This run uses the ASAP7 PDK with modified .lib files. The gates' delay, capacitance and power values were changed, so the results differ from those of the original ASAP7. The other PDK files (.lef, .gds, wire RC) are unchanged.

### config.mk
export PLATFORM = asap7
export DESIGN_NAME = sram_rr_port_ctrl_flat
export DESIGN_NICKNAME = d
export VERILOG_FILES = /design/src/rtl/sram_rr_port_ctrl_pkg.sv /design/src/rtl/sram_rr_port_ctrl_if.sv /design/src/rtl/sram_rr_arb2.sv /design/src/rtl/sram_rr_port_ctrl.sv /design/src/flat_wrapper.sv
export SDC_FILE = /design/constraint.sdc
export NUM_CORES = 1
export LEC_CHECK = 0
export ABC_AREA = 0
export BC_NLDM_LIB_FILES = /design/modified/asap7sc7p5t_AO_RVT_FF_nldm_211120.lib /design/modified/asap7sc7p5t_INVBUF_RVT_FF_nldm_220122.lib /design/modified/asap7sc7p5t_OA_RVT_FF_nldm_211120.lib /design/modified/asap7sc7p5t_SIMPLE_RVT_FF_nldm_211120.lib /design/modified/asap7sc7p5t_SEQ_RVT_FF_nldm_220123.lib
export BUFFER_PORTS_ARGS = -buffer_cell BUFx2_ASAP7_75t_R
export CAP_MARGIN = 25
export CORE_UTILIZATION = 45
export CORNER = BC
export DETAILED_ROUTE_END_ITERATION = 12
export GPL_ROUTABILITY_DRIVEN = 1
export PLACE_DENSITY = 0.82
export SYNTH_ARGS = -nofsm -noshare
export SYNTH_HDL_FRONTEND = slang
export SYNTH_SLANG_ARGS = --single-unit
### constraint.sdc
# times in ps, capacitances in fF
create_clock -name clk -period 180 [get_ports clk]
set_input_delay 27 -clock clk [delete_from_list [all_inputs] [get_ports clk]]
set_output_delay 27 -clock clk [all_outputs]
set_load 1 [all_outputs]
### src/rtl/sram_rr_port_ctrl_pkg.sv
// Shared widths, FSM state and request payload for the two-port SRAM22 access controller.
package sram_rr_port_ctrl_pkg;

    localparam int unsigned DATA_W  = 32;
    localparam int unsigned ADDR_W  = 10;
    localparam int unsigned WMASK_W = 4;
    localparam int unsigned PERF_W  = 16;

    typedef enum logic {
        CLEAR = 1'b0,
        RUN   = 1'b1
    } state_e;

    typedef struct packed {
        logic               we;
        logic [WMASK_W-1:0] wmask;
        logic [ADDR_W-1:0]  addr;
        logic [DATA_W-1:0]  wdata;
    } req_t;

    // Saturating increment for the performance counters.
    function automatic logic [PERF_W-1:0] sat_inc(input logic [PERF_W-1:0] v);
        return (&v) ? v : v + PERF_W'(1);
    endfunction

endpackage

### src/rtl/sram_rr_port_ctrl_if.sv
// One client port of the SRAM controller: valid/ready request in, strobed read response out.
interface sram_rr_port_ctrl_if;
    import sram_rr_port_ctrl_pkg::*;

    logic              req_valid;
    logic              req_ready;
    req_t              req;
    logic              rsp_valid;
    logic [DATA_W-1:0] rsp_rdata;

    modport master (
        output req_valid, req,
        input  req_ready, rsp_valid, rsp_rdata
    );

    modport slave (
        input  req_valid, req,
        output req_ready, rsp_valid, rsp_rdata
    );

endinterface

### src/rtl/sram_rr_arb2.sv
// Two-way round-robin grant logic; last_q holds the most recently granted port.
module sram_rr_arb2 (
    input  logic clk,
    input  logic rst_n,
    input  logic en_i,
    input  logic valid0_i,
    input  logic valid1_i,
    output logic ready0_c_o,
    output logic ready1_c_o,
    output logic grant0_c_o,
    output logic grant1_c_o
);

    logic last_q;

    // Ready depends only on the other port's valid and the pointer.
    always_comb begin
        ready0_c_o = en_i & ~(valid1_i & ~last_q);
        ready1_c_o = en_i & ~(valid0_i &  last_q);
        grant0_c_o = valid0_i & ready0_c_o;
        grant1_c_o = valid1_i & ready1_c_o;
    end

    always_ff @(posedge clk or negedge rst_n) begin
        if (!rst_n) begin
            last_q <= 1'b1;
        end else if (grant0_c_o) begin
            last_q <= 1'b0;
        end else if (grant1_c_o) begin
            last_q <= 1'b1;
        end
    end

endmodule

### src/rtl/sram_rr_port_ctrl.sv
// Round-robin two-client controller for the SRAM22 1024x32 macro with post-reset zero-fill.
// Optional perf counters when SRAM_RR_PORT_CTRL_PERF_EN is defined.
module sram_rr_port_ctrl
    import sram_rr_port_ctrl_pkg::*;
#(
    parameter int unsigned DATA_WIDTH     = DATA_W,
    parameter int unsigned ADDR_WIDTH     = ADDR_W,
    parameter int unsigned WMASK_WIDTH    = WMASK_W,
    parameter bit          CLEAR_ON_RESET = 1'b1
) (
    input  logic                   clk,
    input  logic                   rst_n,
    sram_rr_port_ctrl_if.slave     p0,
    sram_rr_port_ctrl_if.slave     p1,
    output logic                   sram_we,
    output logic [WMASK_WIDTH-1:0] sram_wmask,
    output logic [ADDR_WIDTH-1:0]  sram_addr,
    output logic [DATA_WIDTH-1:0]  sram_din,
    input  logic [DATA_WIDTH-1:0]  sram_dout,
    output logic                   init_done
`ifdef SRAM_RR_PORT_CTRL_PERF_EN
    ,
    output logic [PERF_W-1:0]      perf_grant0,
    output logic [PERF_W-1:0]      perf_grant1,
    output logic [PERF_W-1:0]      perf_conflict
`endif
);

    localparam int unsigned CNT_W = ADDR_WIDTH + 1;

    state_e                 state_q;
    logic [CNT_W-1:0]       clr_cnt_q;
    logic                   init_done_q;
    logic                   we_q;
    logic [WMASK_WIDTH-1:0] wmask_q;
    logic [ADDR_WIDTH-1:0]  addr_q;
    logic [DATA_WIDTH-1:0]  din_q;
    logic                   tag_vld_q;
    logic                   tag_port_q;
    logic                   rsp0_q;
    logic                   rsp1_q;

    logic                   rdy0_c;
    logic                   rdy1_c;
    logic                   grant0_c;
    logic                   grant1_c;
    req_t                   sel_req_c;

    sram_rr_arb2 u_arb (
        .clk        (clk),
        .rst_n      (rst_n),
        .en_i       (init_done_q),
        .valid0_i   (p0.req_valid),
        .valid1_i   (p1.req_valid),
        .ready0_c_o (rdy0_c),
        .ready1_c_o (rdy1_c),
        .grant0_c_o (grant0_c),
        .grant1_c_o (grant1_c)
    );

    assign sel_req_c = grant1_c ? p1.req : p0.req;

    // Sweep / run FSM; the macro pins, response tag and strobes are all registered here.
    always_ff @(posedge clk or negedge rst_n) begin
        if (!rst_n) begin
            state_q     <= CLEAR_ON_RESET ? CLEAR : RUN;
            clr_cnt_q   <= '0;
            init_done_q <= 1'b0;
            we_q        <= 1'b0;
            wmask_q     <= '0;
            addr_q      <= '0;
            din_q       <= '0;
            tag_vld_q   <= 1'b0;
            tag_port_q  <= 1'b0;
            rsp0_q      <= 1'b0;
            rsp1_q      <= 1'b0;
        end else begin
            we_q       <= 1'b0;
            wmask_q    <= '0;
            tag_vld_q  <= (grant0_c & ~p0.req.we) | (grant1_c & ~p1.req.we);
            tag_port_q <= grant1_c;
            rsp0_q     <= tag_vld_q & ~tag_port_q;
            rsp1_q     <= tag_vld_q &  tag_port_q;
            case (state_q)
                CLEAR: begin
                    // Top counter bit set means every word has been written.
                    if (clr_cnt_q[ADDR_WIDTH]) begin
                        state_q     <= RUN;
                        init_done_q <= 1'b1;
                    end else begin
                        we_q      <= 1'b1;
                        wmask_q   <= '1;
                        addr_q    <= clr_cnt_q[ADDR_WIDTH-1:0];
                        din_q     <= '0;
                        clr_cnt_q <= clr_cnt_q + CNT_W'(1);
                    end
                end
                RUN: begin
                    init_done_q <= 1'b1;
                    if (grant0_c | grant1_c) begin
                        we_q    <= sel_req_c.we;
                        wmask_q <= WMASK_WIDTH'(sel_req_c.wmask);
                        addr_q  <= ADDR_WIDTH'(sel_req_c.addr);
                        din_q   <= DATA_WIDTH'(sel_req_c.wdata);
                    end
                end
                default: begin
                    state_q <= CLEAR;
                end
            endcase
        end
    end

    assign sram_we      = we_q;
    assign sram_wmask   = wmask_q;
    assign sram_addr    = addr_q;
    assign sram_din     = din_q;
    assign init_done    = init_done_q;

    assign p0.req_ready = rdy0_c;
    assign p1.req_ready = rdy1_c;
    assign p0.rsp_valid = rsp0_q;
    assign p1.rsp_valid = rsp1_q;
    assign p0.rsp_rdata = DATA_W'(sram_dout);
    assign p1.rsp_rdata = DATA_W'(sram_dout);

`ifdef SRAM_RR_PORT_CTRL_PERF_EN
    logic [PERF_W-1:0] pg0_q;
    logic [PERF_W-1:0] pg1_q;
    logic [PERF_W-1:0] pc_q;

    // Grants are impossible before init_done, so only the conflict count needs the RUN gate.
    always_ff @(posedge clk or negedge rst_n) begin
        if (!rst_n) begin
            pg0_q <= '0;
            pg1_q <= '0;
            pc_q  <= '0;
        end else begin
            if (grant0_c) begin
                pg0_q <= sat_inc(pg0_q);
            end
            if (grant1_c) begin
                pg1_q <= sat_inc(pg1_q);
            end
            if (init_done_q & p0.req_valid & p1.req_valid) begin
                pc_q <= sat_inc(pc_q);
            end
        end
    end

    assign perf_grant0   = pg0_q;
    assign perf_grant1   = pg1_q;
    assign perf_conflict = pc_q;
`endif

endmodule

### src/flat_wrapper.sv
// flat-port wrapper written by rule: the top's interface ports become plain ports
module sram_rr_port_ctrl_flat import sram_rr_port_ctrl_pkg::*;
#(
    parameter int unsigned DATA_WIDTH     = DATA_W,
    parameter int unsigned ADDR_WIDTH     = ADDR_W,
    parameter int unsigned WMASK_WIDTH    = WMASK_W,
    parameter bit          CLEAR_ON_RESET = 1'b1
)
  (clk, rst_n, sram_we, sram_wmask, sram_addr, sram_din, sram_dout, init_done, p0_req_valid, p0_req, p0_req_ready, p0_rsp_valid, p0_rsp_rdata, p1_req_valid, p1_req, p1_req_ready, p1_rsp_valid, p1_rsp_rdata);
  sram_rr_port_ctrl_if p0_i ();
  sram_rr_port_ctrl_if p1_i ();
  input  logic clk;
  input  logic rst_n;
  output logic sram_we;
  output logic [WMASK_WIDTH-1:0] sram_wmask;
  output logic [ADDR_WIDTH-1:0] sram_addr;
  output logic [DATA_WIDTH-1:0] sram_din;
  input  logic [DATA_WIDTH-1:0] sram_dout;
  output logic init_done;
  input wire logic [$bits(p0_i.req_valid)-1:0] p0_req_valid;
  input wire logic [$bits(p0_i.req)-1:0] p0_req;
  output wire logic [$bits(p0_i.req_ready)-1:0] p0_req_ready;
  output wire logic [$bits(p0_i.rsp_valid)-1:0] p0_rsp_valid;
  output wire logic [$bits(p0_i.rsp_rdata)-1:0] p0_rsp_rdata;
  input wire logic [$bits(p1_i.req_valid)-1:0] p1_req_valid;
  input wire logic [$bits(p1_i.req)-1:0] p1_req;
  output wire logic [$bits(p1_i.req_ready)-1:0] p1_req_ready;
  output wire logic [$bits(p1_i.rsp_valid)-1:0] p1_rsp_valid;
  output wire logic [$bits(p1_i.rsp_rdata)-1:0] p1_rsp_rdata;
  assign p0_i.req_valid = p0_req_valid;
  assign p0_i.req = p0_req;
  assign p0_req_ready = p0_i.req_ready;
  assign p0_rsp_valid = p0_i.rsp_valid;
  assign p0_rsp_rdata = p0_i.rsp_rdata;
  assign p1_i.req_valid = p1_req_valid;
  assign p1_i.req = p1_req;
  assign p1_req_ready = p1_i.req_ready;
  assign p1_rsp_valid = p1_i.rsp_valid;
  assign p1_rsp_rdata = p1_i.rsp_rdata;
  sram_rr_port_ctrl #(.DATA_WIDTH(DATA_WIDTH), .ADDR_WIDTH(ADDR_WIDTH), .WMASK_WIDTH(WMASK_WIDTH), .CLEAR_ON_RESET(CLEAR_ON_RESET)) u_core (.clk(clk), .rst_n(rst_n), .p0(p0_i), .p1(p1_i), .sram_we(sram_we), .sram_wmask(sram_wmask), .sram_addr(sram_addr), .sram_din(sram_din), .sram_dout(sram_dout), .init_done(init_done));
endmodule
### asap7_excerpts/config.mk
# Some lines of asap7/config.mk
# The design's config.mk overrides what is set with ?=.
export DONT_USE_CELLS          = *x1p*_ASAP7* *xp*_ASAP7*
export DONT_USE_CELLS          += SDF* ICG*
export MIN_ROUTING_LAYER       ?= M2
export MIN_CLK_ROUTING_LAYER   ?= M4
export MAX_ROUTING_LAYER       ?= M7
### asap7_excerpts/tech.lef
# Some lines of asap7/lef/asap7_tech_1x_201209.lef
LAYER M2
  TYPE ROUTING ;
  DIRECTION HORIZONTAL ;
  WIDTH 0.018 ;
  PITCH 0.045 0.036 ;
END M2
LAYER M3
  TYPE ROUTING ;
  DIRECTION VERTICAL ;
  PITCH 0.036 ;
  WIDTH 0.018 ;
END M3
LAYER M4
  TYPE ROUTING ;
  DIRECTION HORIZONTAL ;
  PITCH 0.048 ;
  WIDTH 0.024 ;
END M4
LAYER M5
  TYPE ROUTING ;
  DIRECTION VERTICAL ;
  PITCH 0.048 ;
  WIDTH 0.024 ;
END M5
LAYER M6
  TYPE ROUTING ;
  DIRECTION HORIZONTAL ;
  PITCH 0.064 ;
  WIDTH 0.032 ;
END M6
LAYER M7
  TYPE ROUTING ;
  DIRECTION VERTICAL ;
  PITCH 0.064 ;
  WIDTH 0.032 ;
  TYPE ROUTING ;
  DIRECTION VERTICAL ;
END M7
# Some lines of asap7/lef/asap7sc7p5t_28_R_1x_220121a.lef
SITE asap7sc7p5t
  CLASS CORE ;
  SIZE 0.054 BY 0.270 ;
END asap7sc7p5t
### asap7_excerpts/setRC.tcl
# Some lines of asap7/setRC.tcl
# Resistance in kohm and capacitance in fF, per um of wire. Final timing uses extracted values instead.
set_layer_rc -layer M2 -resistance 4.62311E-02 -capacitance 1.84542E-01
set_layer_rc -layer M3 -resistance 3.63251E-02 -capacitance 1.53955E-01
set_layer_rc -layer M4 -resistance 2.03083E-02 -capacitance 1.89434E-01
set_layer_rc -layer M5 -resistance 1.93005E-02 -capacitance 1.71593E-01
set_layer_rc -layer M6 -resistance 1.18619E-02 -capacitance 1.76146E-01
set_layer_rc -layer M7 -resistance 1.25311E-02 -capacitance 1.47030E-01
set_wire_rc -signal -resistance 3.23151E-02 -capacitance 1.73323E-01
set_wire_rc -clock -resistance 5.13971E-02 -capacitance 1.44549E-01
### asap7_excerpts/modified/cells.lib
/* modified .lib: these are not the original PDK's values */
/* Excerpt of the modified library that the flow read. Cells: for some kinds of gate, the type with
   the most total area after synthesis. It also covers part of the worst setup path after layout.
   Some of that path's arcs have their delay table, with only the index points near the path's slews
   and loads. Of an arc's conditions, only those that set its delay on the path are kept. The other
   tables are samples, cut to their first index points. Units and nominal conditions, the same in
   each file, are given once. Everything else is left out. */
/* /design/modified/asap7sc7p5t_AO_RVT_FF_nldm_211120.lib (modified) */
library (asap7sc7p5t_AO_RVT_FF_nldm_211120) {
  delay_model : table_lookup;
  capacitive_load_unit (1,ff);
  leakage_power_unit : "1pW";
  time_unit : "1ps";
  voltage_unit : "1V";
  input_threshold_pct_fall : 50;
  input_threshold_pct_rise : 50;
  nom_voltage : 0.77;
  output_threshold_pct_fall : 50;
  output_threshold_pct_rise : 50;
  slew_lower_threshold_pct_fall : 10;
  slew_lower_threshold_pct_rise : 10;
  slew_upper_threshold_pct_fall : 90;
  slew_upper_threshold_pct_rise : 90;
  lu_table_template (delay_template_7x7_x1) {
    variable_1 : input_net_transition;
    variable_2 : total_output_net_capacitance;
  }
  power_lut_template (power_template_7x7_x1) {
    variable_1 : input_transition_time;
    variable_2 : total_output_net_capacitance;
  }
  cell (AOI21x1_ASAP7_75t_R) {
    area : 0.11664;
    leakage_power () {
      value : 57.3627;
    }
    pin (Y) {
      direction : output;
      function : "(!A1 * !B) + (!A2 * !B)";
      max_capacitance : 23.04;
      timing () {
        related_pin : "A1";
        timing_sense : negative_unate;
        timing_type : combinational;
        cell_rise (delay_template_7x7_x1) {
          index_1 ("5, 10");
          index_2 ("0.36, 0.72");
          values ( \
            "6.20687, 7.28454", \
            "7.18468, 8.38273" \
          );
        }
      }
      internal_power () {
        related_pin : "B";
        when : "(!A1 * !A2)";
        rise_power (power_template_7x7_x1) {
          index_1 ("5, 10");
          index_2 ("0.36, 0.72, 1.44");
          values ( \
            "0.214368, 0.217524, 0.220804", \
            "0.21076, 0.212511, 0.2156" \
          );
        }
      }
    }
    pin (A1) {
      direction : input;
      capacitance : 1.73571;
    }
    pin (A2) {
      direction : input;
      capacitance : 1.52568;
    }
    pin (B) {
      direction : input;
      capacitance : 1.73827;
    }
  }
}
/* /design/modified/asap7sc7p5t_INVBUF_RVT_FF_nldm_220122.lib (modified) */
library (asap7sc7p5t_INVBUF_RVT_FF_nldm_211120) {
  lu_table_template (delay_template_7x7_x1) {
    variable_1 : input_net_transition;
    variable_2 : total_output_net_capacitance;
  }
  power_lut_template (power_template_7x7_x1) {
    variable_1 : input_transition_time;
    variable_2 : total_output_net_capacitance;
  }
  cell (BUFx2_ASAP7_75t_R) {
    area : 0.0729;
    leakage_power () {
      value : 62.6246;
    }
    pin (Y) {
      direction : output;
      function : "A";
      max_capacitance : 92.16;
      timing () {
        related_pin : "A";
        timing_sense : positive_unate;
        timing_type : combinational;
        cell_rise (delay_template_7x7_x1) {
          index_1 ("5, 10, 20");
          index_2 ("1.44, 2.88");
          values ( \
            "10.7797, 12.7225", \
            "12.075, 14.0128", \
            "14.3705, 16.2962" \
          );
        }
      }
      internal_power () {
        related_pin : "A";
        rise_power (power_template_7x7_x1) {
          index_1 ("5, 10");
          index_2 ("1.44, 2.88");
          values ( \
            "0.25685, 0.268571", \
            "0.249162, 0.259368" \
          );
        }
      }
    }
    pin (A) {
      direction : input;
      capacitance : 0.767466;
    }
  }
  cell (INVx1_ASAP7_75t_R) {
    area : 0.04374;
    leakage_power () {
      value : 26.7453;
    }
    pin (Y) {
      direction : output;
      function : "!A";
      max_capacitance : 46.08;
      timing () {
        related_pin : "A";
        timing_sense : negative_unate;
        timing_type : combinational;
        cell_rise (delay_template_7x7_x1) {
          index_1 ("5, 10");
          index_2 ("1.44, 2.88, 5.76");
          values ( \
            "5.2581, 8.09456, 13.6891", \
            "6.49158, 9.31527, 14.939" \
          );
        }
      }
    }
    pin (A) {
      direction : input;
      capacitance : 0.758925;
    }
  }
}
/* /design/modified/asap7sc7p5t_OA_RVT_FF_nldm_211120.lib (modified) */
library (asap7sc7p5t_OA_RVT_FF_nldm_211120) {
  lu_table_template (delay_template_7x7_x1) {
    variable_1 : input_net_transition;
    variable_2 : total_output_net_capacitance;
  }
  cell (OA21x2_ASAP7_75t_R) {
    area : 0.10206;
    pin (Y) {
      direction : output;
      function : "(A1 * B) + (A2 * B)";
      max_capacitance : 92.16;
      timing () {
        related_pin : "B";
        timing_sense : positive_unate;
        timing_type : combinational;
        when : "(A1 * !A2)";
        cell_rise (delay_template_7x7_x1) {
          index_1 ("10, 20");
          index_2 ("1.44, 2.88");
          values ( \
            "11.8257, 13.5847", \
            "13.0628, 14.8193" \
          );
        }
      }
    }
    pin (A1) {
      direction : input;
      capacitance : 0.810048;
    }
    pin (A2) {
      direction : input;
      capacitance : 0.849522;
    }
    pin (B) {
      direction : input;
      capacitance : 0.833581;
    }
  }
  cell (OAI22x1_ASAP7_75t_R) {
    area : 0.1458;
    leakage_power () {
      value : 151.298;
    }
    pin (Y) {
      direction : output;
      function : "(!A1 * !A2) + (!B1 * !B2)";
      max_capacitance : 46.08;
    }
    pin (A1) {
      direction : input;
      capacitance : 1.56891;
    }
    pin (A2) {
      direction : input;
      capacitance : 1.7491;
    }
    pin (B1) {
      direction : input;
      capacitance : 1.44675;
    }
    pin (B2) {
      direction : input;
      capacitance : 1.63653;
    }
  }
}
/* /design/modified/asap7sc7p5t_SIMPLE_RVT_FF_nldm_211120.lib (modified) */
library (asap7sc7p5t_SIMPLE_RVT_FF_nldm_250407) {
  lu_table_template (delay_template_7x7) {
    variable_1 : input_net_transition;
    variable_2 : total_output_net_capacitance;
  }
  cell (AND2x2_ASAP7_75t_R) {
    area : 0.08748;
    cell_leakage_power : 96.8729;
    leakage_power () {
      value : 96.8729;
    }
    pin (Y) {
      direction : output;
      function : "(A * B)";
      max_capacitance : 92.16;
      timing () {
        related_pin : "A";
        timing_sense : positive_unate;
        timing_type : combinational;
        cell_rise (delay_template_7x7) {
          index_1 ("5, 10");
          index_2 ("1.44, 2.88");
          values ( \
            "11.8744, 13.9077", \
            "12.667, 14.6983" \
          );
        }
      }
    }
    pin (A) {
      direction : input;
      capacitance : 0.548561;
    }
    pin (B) {
      direction : input;
      capacitance : 0.559701;
    }
  }
  cell (NAND2x1_ASAP7_75t_R) {
    area : 0.08748;
    cell_leakage_power : 80.3251;
    leakage_power () {
      value : 80.3251;
    }
    pin (Y) {
      direction : output;
      function : "(!A) + (!B)";
      max_capacitance : 46.08;
      timing () {
        related_pin : "A";
        timing_sense : negative_unate;
        timing_type : combinational;
        cell_rise (delay_template_7x7) {
          index_1 ("5, 10, 20");
          index_2 ("0.72, 1.44, 2.88");
          values ( \
            "4.80806, 6.04946, 8.46257", \
            "5.82427, 7.07308, 9.50262", \
            "7.62247, 9.10836, 11.6337" \
          );
        }
      }
    }
    pin (A) {
      direction : input;
      capacitance : 1.45662;
    }
    pin (B) {
      direction : input;
      capacitance : 1.45874;
    }
  }
  cell (NOR2x1_ASAP7_75t_R) {
    area : 0.08748;
    cell_leakage_power : 47.2491;
    leakage_power () {
      value : 47.2491;
    }
    pin (Y) {
      direction : output;
      function : "(!A * !B)";
      max_capacitance : 46.08;
      timing () {
        related_pin : "A";
        timing_sense : negative_unate;
        timing_type : combinational;
        cell_rise (delay_template_7x7) {
          index_1 ("5, 10, 20");
          index_2 ("0.72, 1.44, 2.88");
          values ( \
            "3.91273, 5.00209, 7.13275", \
            "4.61554, 5.73967, 7.88099", \
            "5.52098, 6.86126, 9.24061" \
          );
        }
      }
    }
    pin (A) {
      direction : input;
      capacitance : 1.08944;
    }
    pin (B) {
      direction : input;
      capacitance : 1.10419;
    }
  }
  cell (OR3x1_ASAP7_75t_R) {
    area : 0.08748;
    cell_leakage_power : 92.4645;
    leakage_power () {
      value : 92.4645;
    }
    pin (Y) {
      direction : output;
      function : "(A) + (B) + (C)";
      max_capacitance : 46.08;
      timing () {
        related_pin : "A";
        timing_sense : positive_unate;
        timing_type : combinational;
        cell_rise (delay_template_7x7) {
          index_1 ("5, 10, 20");
          index_2 ("0.72, 1.44");
          values ( \
            "6.09117, 7.36032", \
            "6.94924, 8.21999", \
            "8.1213, 9.41035" \
          );
        }
      }
    }
    pin (A) {
      direction : input;
      capacitance : 0.895562;
    }
    pin (B) {
      direction : input;
      capacitance : 0.840066;
    }
    pin (C) {
      direction : input;
      capacitance : 0.885387;
    }
  }
  cell (TIEHIx1_ASAP7_75t_R) {
    area : 0.04374;
    cell_leakage_power : 0.78701;
    leakage_power () {
      value : 0.78701;
    }
    pin (H) {
      direction : output;
      function : "1";
    }
  }
  cell (XOR2x2_ASAP7_75t_R) {
    area : 0.16038;
    cell_leakage_power : 124.599;
    leakage_power () {
      value : 124.599;
    }
    pin (Y) {
      direction : output;
      function : "(A * !B) + (!A * B)";
      max_capacitance : 92.16;
      timing () {
        related_pin : "A";
        timing_sense : non_unate;
        timing_type : combinational;
        cell_rise (delay_template_7x7) {
          index_1 ("5, 10, 20");
          index_2 ("1.44, 2.88, 5.76");
          values ( \
            "14.552, 16.1806, 18.953", \
            "15.4763, 17.1075, 19.8794", \
            "17.0839, 18.7165, 21.4901" \
          );
        }
      }
    }
    pin (A) {
      direction : input;
      capacitance : 1.00578;
    }
    pin (B) {
      direction : input;
      capacitance : 1.09256;
    }
  }
}
/* /design/modified/asap7sc7p5t_SEQ_RVT_FF_nldm_220123.lib (modified) */
library (asap7sc7p5t_SEQ_RVT_FF_nldm_220123) {
  lu_table_template (delay_template_7x7) {
    variable_1 : input_net_transition;
    variable_2 : total_output_net_capacitance;
  }
  power_lut_template (passive_power_template_7x1) {
    variable_1 : input_transition_time;
  }
  cell (DFFASRHQNx1_ASAP7_75t_R) {
    area : 0.37908;
    leakage_power () {
      value : 137.283;
    }
    pin (QN) {
      direction : output;
      function : "IQN";
      max_capacitance : 46.08;
      timing () {
        related_pin : "CLK";
        timing_sense : non_unate;
        timing_type : rising_edge;
        cell_fall (delay_template_7x7) {
          index_1 ("10, 20");
          index_2 ("2.88, 5.76, 11.52");
          values ( \
            "46.8457, 56.1872, 71.2563", \
            "49.5661, 58.9081, 73.9746" \
          );
        }
      }
    }
    pin (CLK) {
      direction : input;
      capacitance : 0.56353;
      internal_power () {
        when : "(!D * !RESETN * !SETN * !QN)";
        rise_power (passive_power_template_7x1) {
          index_1 ("5, 10");
          values ( \
            "0.36126, 0.356033" \
          );
        }
      }
    }
    pin (D) {
      direction : input;
      capacitance : 0.69824;
    }
    pin (RESETN) {
      direction : input;
      capacitance : 0.899258;
    }
    pin (SETN) {
      direction : input;
      capacitance : 1.3042;
    }
    ff (IQN,IQNN) {
      clear : "!SETN";
      clocked_on : "CLK";
      next_state : "!D";
      preset : "!RESETN";
    }
  }
}
Results with the modified .lib:
# The excerpt's cells in the synthesized netlist
# synth_cell_usage
cell	n	total_area_um2
DFFASRHQNx1	65	24.640
BUFx2	71	5.176
AOI21x1	40	4.666
OAI22x1	32	4.666
AND2x2	49	4.287
INVx1	57	2.493
OA21x2	17	1.735
XOR2x2	5	0.802
NOR2x1	5	0.437
OR3x1	5	0.437
NAND2x1	4	0.350
TIEHIx1	1	0.044
other types (16)	59	6.503
total	410	56.235

# Cell delays on the worst setup path of the routed design
# Loads are pin plus wire capacitance. Wire resistance can move a delay away from a plain table lookup.
# layout_launch
path_kind	register to output
launch_clock_arrival_ps	39.5
# layout_arcs
cell	pins	edges	input_wire_delay_ps	input_slew_ps	output_load_fF	arc_delay_ps	t_out_ps
DFFASRHQNx1	CLK to QN	rise to fall	0.0	13.8	3.37	49.3	88.8
BUFx3	A to Y	fall to fall	0.4	29.2	3.28	17.6	106.8
INVx1	A to Y	fall to rise	0.1	8.1	3.65	10.3	117.2
OA21x2	B to Y	rise to rise	0.2	18.1	2.14	13.5	130.9
BUFx2	A to Y	rise to rise	0.4	7.8	1.22	11.2	142.5
# layout_path_end
arrival_time_ps	142.6
t_required_ps	153.0
slack_ps	10.4

Results with the modified .lib:
==> results_dict.tcl <==
set metrics [dict create \
    end_kind "output port" \
    fin_crit_sh 0.942 \
    grt_pass1_vias 4197 \
    path_max_fanout 4 \
    first_pass_iters 4 \
    globalplace.congestion 0.543 \
    synth.top_cell.area_share 0.438 \
    fmax_ghz 5.90 \
    worstPathArrival_ps 143 \
    synthTopCellsByArea "DFFASRHQNx1 (44%), BUFx2 (9.2%), OAI22x1 (8.3%), AOI21x1 (8.3%), AND2x2 (7.6%)" \
    synth_area_um2 56.2 \
    yosys_warnings 1 \
    ant_nets 0 \
    die_area_um2 174 \
    wirelength_um 1230 \
    die_w_um 13.2 \
    start_util 0.457 \
    overflow 0 \
    p_leak_uw 0.0313 \
    drive_above_1_share 0.483 \
    antennaDiodeCount 0 \
    coreArea_um2 123 \
    clock_sinks 65 \
    cts_tree "built" \
    clk_latency_ps 40 \
    fin_area_um2 70.9 \
    numCtsBuffers 9 \
    layout_commonest_cell "BUFx2" \
    status "finished, final reports clean" \
    grt_usage 0.0882 \
    grt_max_degree 41 \
    vias_per_cell 6.25 \
    place_hpwl_um 955 \
    maxCapViolCount 0 \
    finalSetupTns_ps 0 \
    required_ps 153 \
    vias 4279 \
    drt_drc_violations_left 0 \
    clock_skew_ps 2.74 \
    nNetsFinal 728 \
    relSlewSlack 0.723 \
    clockRootBuffer "BUFx4" \
    min_period_ps 170 \
    hold_violations 0 \
    ys_seq_area_frac 0.438 \
    die_h_um 13.2 \
    clk_pin_slew_worst_paths_ps 14 \
    syn_avg_cell_area_um2 0.137 \
    ir_drop_uv 5470 \
    synth-seq-cells 65 \
    cts_resized 0 \
    place_area_um2 67.1 \
    cp-start-kind "flip-flop" \
    ioPinCount 246 \
    placed_cells 636 \
    clockBufferDepth 2 \
    htree_levels 3 \
    mostFrequentLayoutCells "BUFx2 (182), DFFASRHQNx1 (65), TIEHIx1 (65)" \
    row_count 41 \
    drtIter0Drc 77 \
    post-cts-setup-buffers 0 \
    p_per_area_mw_per_mm2 12100 \
    wire_per_inst_um 1.80 \
    tightest_slew_ps 88.6 \
    yosysTopAreaCell "DFFASRHQNx1" \
    postSynthCellCount 410 \
    area_growth_syn_to_layout_pct 26.1 \
    rsz0062_at_grt "no" \
    setup_viol 0 \
    stdcell_count 685 \
    hold_class "primary input to flip-flop" \
    grt_pass1_wl_um 1990 \
    numPortBuffers 149 \
    synth.distinct_cells 28 \
    slew_viol_final 0 \
    crit_type "flip-flop to output port" \
]
## kinds of logic after synthesis
logic type	after synthesis	synth area share
compound gates	110	0.236
xor+xnor	8	0.0228
buf+inv	145	0.173
flops	65	0.438
other cells	1	0.000778
simple gates	81	0.129
## report_power, final
group          switching (uW)  total, uW  internal [uW]
logic                    64.4        132           67.8
clock network             212        381            169
registers                   0        346            346
## layer usage
layer	wire, um	vias up	track usage
M7	0	-	0
M6	7	0	0.00640
M5	109	43	0.0530
M4	146	137	0.0344
M3	561	315	0.168
M2	408	2211	0.179
M1	-	1573	-
## worst paths after layout
path	to	slack [ps]	cells past startpoint	from
setup / recovery	p0_req_ready	10	4	u_core.init_done
hold / removal	u_core.tag_vld_q	3	3	p1_req[46]
setup reg to reg	u_core.sram_din[20]	14	7	u_core.u_arb.last_q
hold reg to reg	u_core.p1.rsp_valid	32	1	u_core.tag_vld_q
max in group asynchronous	u_core.sram_din[4]	113	3	rst_n
min in group asynchronous	u_core.sram_addr[5]	5	2	rst_n
## repair_timing
action | CTS | global route
endpoints found under the hold margin | 45 | 0
setup endpoints to repair | 0 | 0
hold buffers | 33 | 0
## worst max-delay path, cell delays in order, from the launching register on
cell	delay (ps)
DFFASRHQNx1	49
BUFx3	18
INVx1	10
OA21x2	14
BUFx2	11
## cell type report
class	instances	area, um^2
Clock buffer	10	1.06
Clock inverter	6	0.321
Fill cell	637	52.3
Inverter	59	2.64
Multi-Input combinational cell	199	21.8
Sequential cell	65	24.6
Tap cell	82	2.39
Tie cell	65	2.84
Timing Repair Buffer	199	15.2
## sequential cells by signal, indices dropped and copies added, names as in the netlist
name	count
u_core.p1.rsp_valid	1
u_core.state_q	1
u_core.tag_vld_q	1
u_core.p0.rsp_valid	1
u_core.init_done	1
u_core.u_arb.last_q	1
u_core.sram_we	1
u_core.sram_wmask	4
u_core.clr_cnt_q	11
u_core.tag_port_q	1
u_core.sram_din	32
u_core.sram_addr	10
## metrics by stage
step                utilization  hold WS [ps]  setup slack, ps  power, uW
floorplan                     -          1.98             20.2        431
global placement          0.545          32.0             20.5        467
detailed placement        0.545          33.4             18.1        468
CTS                       0.576          1.47             9.17        864
global route              0.576         0.358             4.48        888
finish                    0.576          2.56             10.4        859
## synth_stat cells
library cell and n:
BUFx2 71, DFFASRHQNx1 65, INVx1 57, AND2x2 49, AOI21x1 40, OAI22x1 32, OA21x2 17, AO21x1 14
AND3x1 12, BUFx6f 10, NOR2x1 5, OR3x1 5, XOR2x2 5, BUFx3 4, NAND2x1 4, OAI21x1 3
OR5x1 3, XNOR2x2 3, AOI22x1 2, AND2x4 1, AO211x2 1, AO32x1 1, BUFx4f 1, INVx2 1
INVx4 1, OR2x2 1, OR4x1 1, TIEHIx1 1
No activity file was read; power rests on OpenSTA's default activity.
